### src/rtl/pokey_irq_core.sv
// POKEY interrupt controller core.
// Holds the IRQEN enable mask and the IRQST status register. It drives the CPU
// IRQ line and pulses overrun flags for the keyboard and serial-input sources.
// State advances on phase-1 (enp) edges. Dr/IRQ are re-registered on phase-2
// (enn) edges, so the CPU sees a change half a slow cycle after the sample.
module pokey_irq_core (
  input  logic       clk,
  input  logic       reset_n,
  input  logic       enn,
  input  logic       enp,
  input  logic       IRQEN,
  input  logic [7:0] Dw,
  input  logic       setBreak,
  input  logic       setKey,
  input  logic       setSdiCompl,
  input  logic       setSdoCompl,
  input  logic       sdoFinish,
  input  logic       Timer4,
  input  logic       Timer2,
  input  logic       Timer1,
  output logic       IRQ,
  output logic [7:0] Dr,
  output logic       keyOvrun,
  output logic       sdiOvrun
);

  // Bit 3 (serial output finished) is a live level, not a latched flag.
  localparam logic [7:0] LATCH_MASK = 8'hF7;

  logic [7:0] r_en;
  logic [7:0] r_stat;
  logic [7:0] r_dr;
  logic       r_irq;
  logic       r_key_ovrun;
  logic       r_sdi_ovrun;

  logic [7:0] w_events;
  logic [7:0] w_en_next;
  logic [7:0] w_stat_wr;
  logic [7:0] w_stat_next;
  logic       w_key_ovr;
  logic       w_sdi_ovr;
  logic       w_st3;
  logic [7:0] w_view;

  assign w_events = {setBreak, setKey, setSdiCompl, setSdoCompl,
                     1'b0, Timer4, Timer2, Timer1};

  // Next enable mask and status: apply the IRQEN write first, then the events.
  always_comb begin
    w_en_next = r_en;
    w_stat_wr = r_stat;
    if (IRQEN) begin
      w_en_next = Dw;
      w_stat_wr = r_stat | (~Dw & LATCH_MASK);
    end else begin
      w_en_next = r_en;
      w_stat_wr = r_stat;
    end
    // An event only marks a pending bit when that source is enabled.
    // Bit 3 is forced to 1 because it is not stored.
    w_stat_next = (w_stat_wr & ~(w_events & w_en_next)) | ~LATCH_MASK;
    // Overrun: a fresh event arrives while the bit is still pending after the write.
    w_key_ovr   = setKey      & w_en_next[6] & ~w_stat_wr[6];
    w_sdi_ovr   = setSdiCompl & w_en_next[5] & ~w_stat_wr[5];
  end

  assign w_st3  = sdoFinish | ~r_en[3];
  assign w_view = {r_stat[7:4], w_st3, r_stat[2:0]};

  // Enable mask, status and overrun pulses advance on phase-1 edges.
  always_ff @(posedge clk or negedge reset_n) begin
    if (!reset_n) begin
      r_en        <= 8'h00;
      r_stat      <= 8'hFF;
      r_key_ovrun <= 1'b0;
      r_sdi_ovrun <= 1'b0;
    end else if (enp) begin
      r_en        <= w_en_next;
      r_stat      <= w_stat_next;
      r_key_ovrun <= w_key_ovr;
      r_sdi_ovrun <= w_sdi_ovr;
    end else begin
      r_en        <= r_en;
      r_stat      <= r_stat;
      r_key_ovrun <= r_key_ovrun;
      r_sdi_ovrun <= r_sdi_ovrun;
    end
  end

  // IRQST read data and the IRQ line are refreshed on phase-2 edges.
  always_ff @(posedge clk or negedge reset_n) begin
    if (!reset_n) begin
      r_dr  <= 8'hFF;
      r_irq <= 1'b0;
    end else if (enn) begin
      r_dr  <= w_view;
      r_irq <= ~(&w_view);
    end else begin
      r_dr  <= r_dr;
      r_irq <= r_irq;
    end
  end

  assign Dr       = r_dr;
  assign IRQ      = r_irq;
  assign keyOvrun = r_key_ovrun;
  assign sdiOvrun = r_sdi_ovrun;

endmodule

### config.mk
export PLATFORM = ihp-sg13g2
export DESIGN_NAME = pokey_irq_core
export DESIGN_NICKNAME = d
export VERILOG_FILES = /design/src/rtl/pokey_irq_core.sv
export SDC_FILE = /design/constraint.sdc
export NUM_CORES = 1
export LEC_CHECK = 0
export ABC_AREA = 1
export BUFFER_PORTS_ARGS = -buffer_cell sg13g2_buf_2
export CAP_MARGIN = 20
export CORE_MARGIN = 20
export CORE_UTILIZATION = 39
export CTS_CLUSTER_DIAMETER = 120
export DETAILED_ROUTE_END_ITERATION = 8
export PLACE_DENSITY = 0.75
export RECOVER_POWER = 50
export SLEW_MARGIN = 5
export SYNTH_ARGS = -nofsm -noshare
export SYNTH_HDL_FRONTEND = slang
export SYNTH_SLANG_ARGS = --single-unit
### constraint.sdc
create_clock -name clk -period 0.8 [get_ports clk]
set_input_delay 0.08 -clock clk [delete_from_list [all_inputs] [get_ports clk]]
set_output_delay 0.08 -clock clk [all_outputs]
set_load 0.005 [all_outputs]
### Yosys cells after proc, flatten, opt, wreduce, memory -nomap -nowiden

Index checks and enable logic that the tools add are counted.

| word-level totals | value |
|---|---|
| register bits | 26 |
| bits of input ports | 21 |
| memories kept | 0 |
| bits in latches | 0 |
| memory bits (read-only) | 0 |
| word-level logic and storage cells | 23 |
| output and inout bits | 11 |
| RAM bits | 0 |

| cells by class | value |
|---|---|
| bitwise logic cells | 14 |
| magnitude comparators | 0 |
| $mul | 0 |
| shift-type cells | 0 |
| equal/unequal tests | 0 |
| add/subtract/negate cells | 0 |
| reductions and logical operators | 1 |
| divide/modulo/power cells | 0 |
| mux-type cells | 2 |

Operator list:

| cell | count |
|---|---|
| 8-bit bitwise AND | 2 |
| 8-bit two-way mux | 2 |
| 8-bit inverter | 2 |
| 8-bit OR | 1 |
| 8-bit AND reduction | 1 |
| 1-bit bitwise AND | 4 |
| 1-bit inverter | 4 |
| 1-bit OR | 1 |

### Longest topological paths before layout

| depth | value |
|---|---|
| depth in word-level cells | 5 |
| gate-level depth with buffers | 5 |
| mapped depth without buffers | 5 |

### Worst setup path before layout

Ideal clock, no wire load.

| path | value |
|---|---|
| path type | in2reg |
| from | input enp |
| to | register r_en[6] |
| required time | 0.682 ns |
| path buffers | 1 |
| stages | 3 |
| data arrival time | 0.393 ns |
| setup slack | 0.289 ns |
| library setup time | 0.118 ns |
| cell sequence | nand2_2 > buf_8 > mux2_1 |

RTL lines:

| item | line | source |
|---|---|---|
| start: declaration | 10 | `input logic enp,` |
| end signal: assignment | 79 | `r_en <= w_en_next;` |
| end signal: assignment | 84 | `r_en <= r_en;` |
| end: declaration | 30 | `logic [7:0] r_en;` |

### Worst setup path in the final report

| path | value |
|---|---|
| from | register r_en[5] |
| to | register r_sdi_ovrun, in the netlist sdiOvrun |

| on the way | value |
|---|---|
| longest elaborated chain between the ends | 3 |

Ends and longest elaborated chain:

| item | line | source |
|---|---|---|
| 8-bit two-way mux | 53 | `if (IRQEN) begin` |
| 1-bit bitwise AND (2 in a row) | 65 | `w_sdi_ovr = setSdiCompl & w_en_next[5] & ~w_stat_wr[5];` |
| end signal: assignment | 82 | `r_sdi_ovrun <= w_sdi_ovr;` |
| end signal: assignment | 87 | `r_sdi_ovrun <= r_sdi_ovrun;` |
| end: declaration | 35 | `logic r_sdi_ovrun;` |

No other way between the ends.
A chain may end at the register's enable or synchronous reset.

==> metrics.txt <==
initial antenna violation count 0; Worst Tran Pin Value 0.208 ns; PortBufs 31; Core Util, Final 49.8%; Synth Area per Inst about 17 sq um; # nets final 190; peak supply drop 9.71 mV; final setup fails 0; Worst-path clk slew 0.05 ns; share of the synthesized area in the top cell type a little over 60%; Crit path arrival time between 0.6 and 0.7 ns; Starting DRT DRC Count 73; Routed WL per cell around 22 microns; routed wire length 3780 microns; DR vias a little over 900; drt via density 5.36; 1st-pass router iterations 4; Worst slew margin about nine tenths; WP data required 0.88 ns; largest area contributor in the netlist dfrbpq_1; fin cells around 170; placed insts 162; Cell variety after synth 15; Detail Route Antenna Nets 0; Final Hold Viols 0; total CTS buffers 5; RSZ-0062 raised after global routing false; main area contributors after synthesis dfrbpq_1 62%, nand2_1 8.1%, a21oi_1 5.7%; fraction of layout cells with a size suffix above 1 22.5%; die area 12700 sq um; clk_skew 0.00365 ns; Metal2 wire length 2180 microns; first-pass GRT wire length between 6000 and 7000 microns; pins over their fanout limit 0; row count 18; CTS resizes 0; Max Freq 1.70 GHz; Area Overhead vs Synth 18.8%; number of synthesized register bits 26; Congestion Overflow GR 0; TNS Setup 0 ns; vias in the first global route a little under 1000; WL Metal3 1520 microns; initial core utilization approximately two fifths; Total Routing Usage GR 4.62%; ant diodes 0; hold_buf cts 0; Worst-Skew Late Latency roughly 0.19 ns; tap cells 0; Die Span Y 113 microns; Metal4 wirelength from detailed routing 69 microns; post-DP HPWL a little over 3000 microns; Root Driver buf_4; largest net degree at the start of global routing 9; drt drc 0; Hold Path Class in2reg; Post-CTS Setup Bufs 0; Layout fillers about 290; CP endpoint kind flop; Seq/Total Area, Yosys 61.6%; CTS tree built; syn nets 146; Pleak 167 nW; Final Critical Period around 0.59 ns; CP Max Fanout 2; crit path kind reg2reg; CTS sink count 26; Ports 32; Mapped Cells 125; status complete, no violations; core area 4930 sq um; routability cong. 0.472; die width 113 microns; period utilisation layout 73.3%; startpoint types flop; max-slew violations 0; synth warn 1; Power Density 1130 nW/um^2; Longest Clk Path Bufs 2; Max Cap Viol 0; Netlist Area Pre-Place 2070 sq um; H-tree depth 2
==> flip-flops by register name, indices dropped and copies added, names as in the netlist <==
name      count
Dr            8
IRQ           1
keyOvrun      1
r_en          8
r_stat        7
sdiOvrun      1
==> area by class of cell <==
type                    count  area, sq um  area share [%]
clock buffers               5         72.6            2.95
flip-flops and latches     26         1270            51.8
multi-input cells          75          642            26.1
inverters                  22          122            4.95
repair buffers             39          336            13.7
clock inverters             2         10.9           0.443
==> placed cells by master, fill, tap and decap left out <==
cell type,n
a21oi_1,13
buf_1,10
buf_2,29
buf_4,5
dfrbpq_1,26
inv_1,23
inv_2,1
mux2_1,1
mux2_2,2
nand2_1,23
nand2_2,1
nand2b_1,1
nand3_1,6
nor2_1,16
nor2b_1,2
o21ai_1,10
==> path summary, 6_finish.rpt <==
kind	startpoint	endpoint	slack, ns	depth (start not counted)
hold / removal	enn	Dr[1]	0.08	2
setup reg to reg	r_en[5]	sdiOvrun	0.21	4
min in group asynchronous	reset_n	r_en[2]	0.19	1
hold reg to reg	Dr[5]	Dr[5]	0.29	2
setup / recovery	r_en[5]	sdiOvrun	0.21	4
max in group asynchronous	reset_n	Dr[6]	0.33	2
==> synth_stat cells <==
| cell type | n |
|---|---|
| buf_8 | 1 |
| inv_1 | 21 |
| nor2b_1 | 2 |
| nand3_1 | 6 |
| o21ai_1 | 10 |
| nand2b_1 | 1 |
| dfrbpq_1 | 26 |
| a21oi_1 | 13 |
| nand2_1 | 23 |
| inv_2 | 1 |
| nor2_1 | 16 |
| nand2_2 | 1 |
| buf_1 | 1 |
| mux2_2 | 2 |
| mux2_1 | 1 |
==> metrics by stage <==
| step | cell area (sq um) | power (W) | hold WS [ns] | setup slack (ns) |
|---|---|---|---|---|
| CTS | 2460 | 0.00281 | 0.0684 | 0.209 |
| global route | 2460 | 0.00291 | 0.0624 | 0.157 |
| finish | 2460 | 0.00278 | 0.0783 | 0.213 |
| detailed placement | 2380 | 0.00231 | 0.274 | 0.115 |
| global placement | 2380 | 0.00229 | 0.262 | 0.160 |
| floorplan | 2070 | 0.00214 | 0.177 | 0.289 |
==> logic make-up after synthesis <==
| family | count (synthesis) | synth area share [%] |
|---|---|---|
| buf+inv | 24 | 7.37 |
| flops | 26 | 61.6 |
| simple gates | 49 | 18.2 |
| mux | 3 | 2.81 |
| compound gates | 23 | 10.1 |
==> power by group <==
part	total (W)	switching, W	internal [W]
clock network	0.000494	0.000256	0.000238
registers	0.00198	0.0000510	0.00193
logic	0.000300	0.000162	0.000138
total	0.00278	0.000469	0.00231
==> metal layers <==
layer | track usage, % | vias to the layer above | part of all wire (%)
Metal5 | 0 | - | 0
Metal4 | 0 | 0 | 1.8
Metal3 | 6.81 | 20 | 40
Metal2 | 12.4 | 387 | 58
Metal1 | - | 499 | -
==> critical path: stages (launching register included) <==
cell and delay [ns]:
dfrbpq_1 0.19, nor2_1 0.04, nor2_1 0.09, nand3_1 0.11, nand2_1 0.05
(Power assumes the default switching activity.)
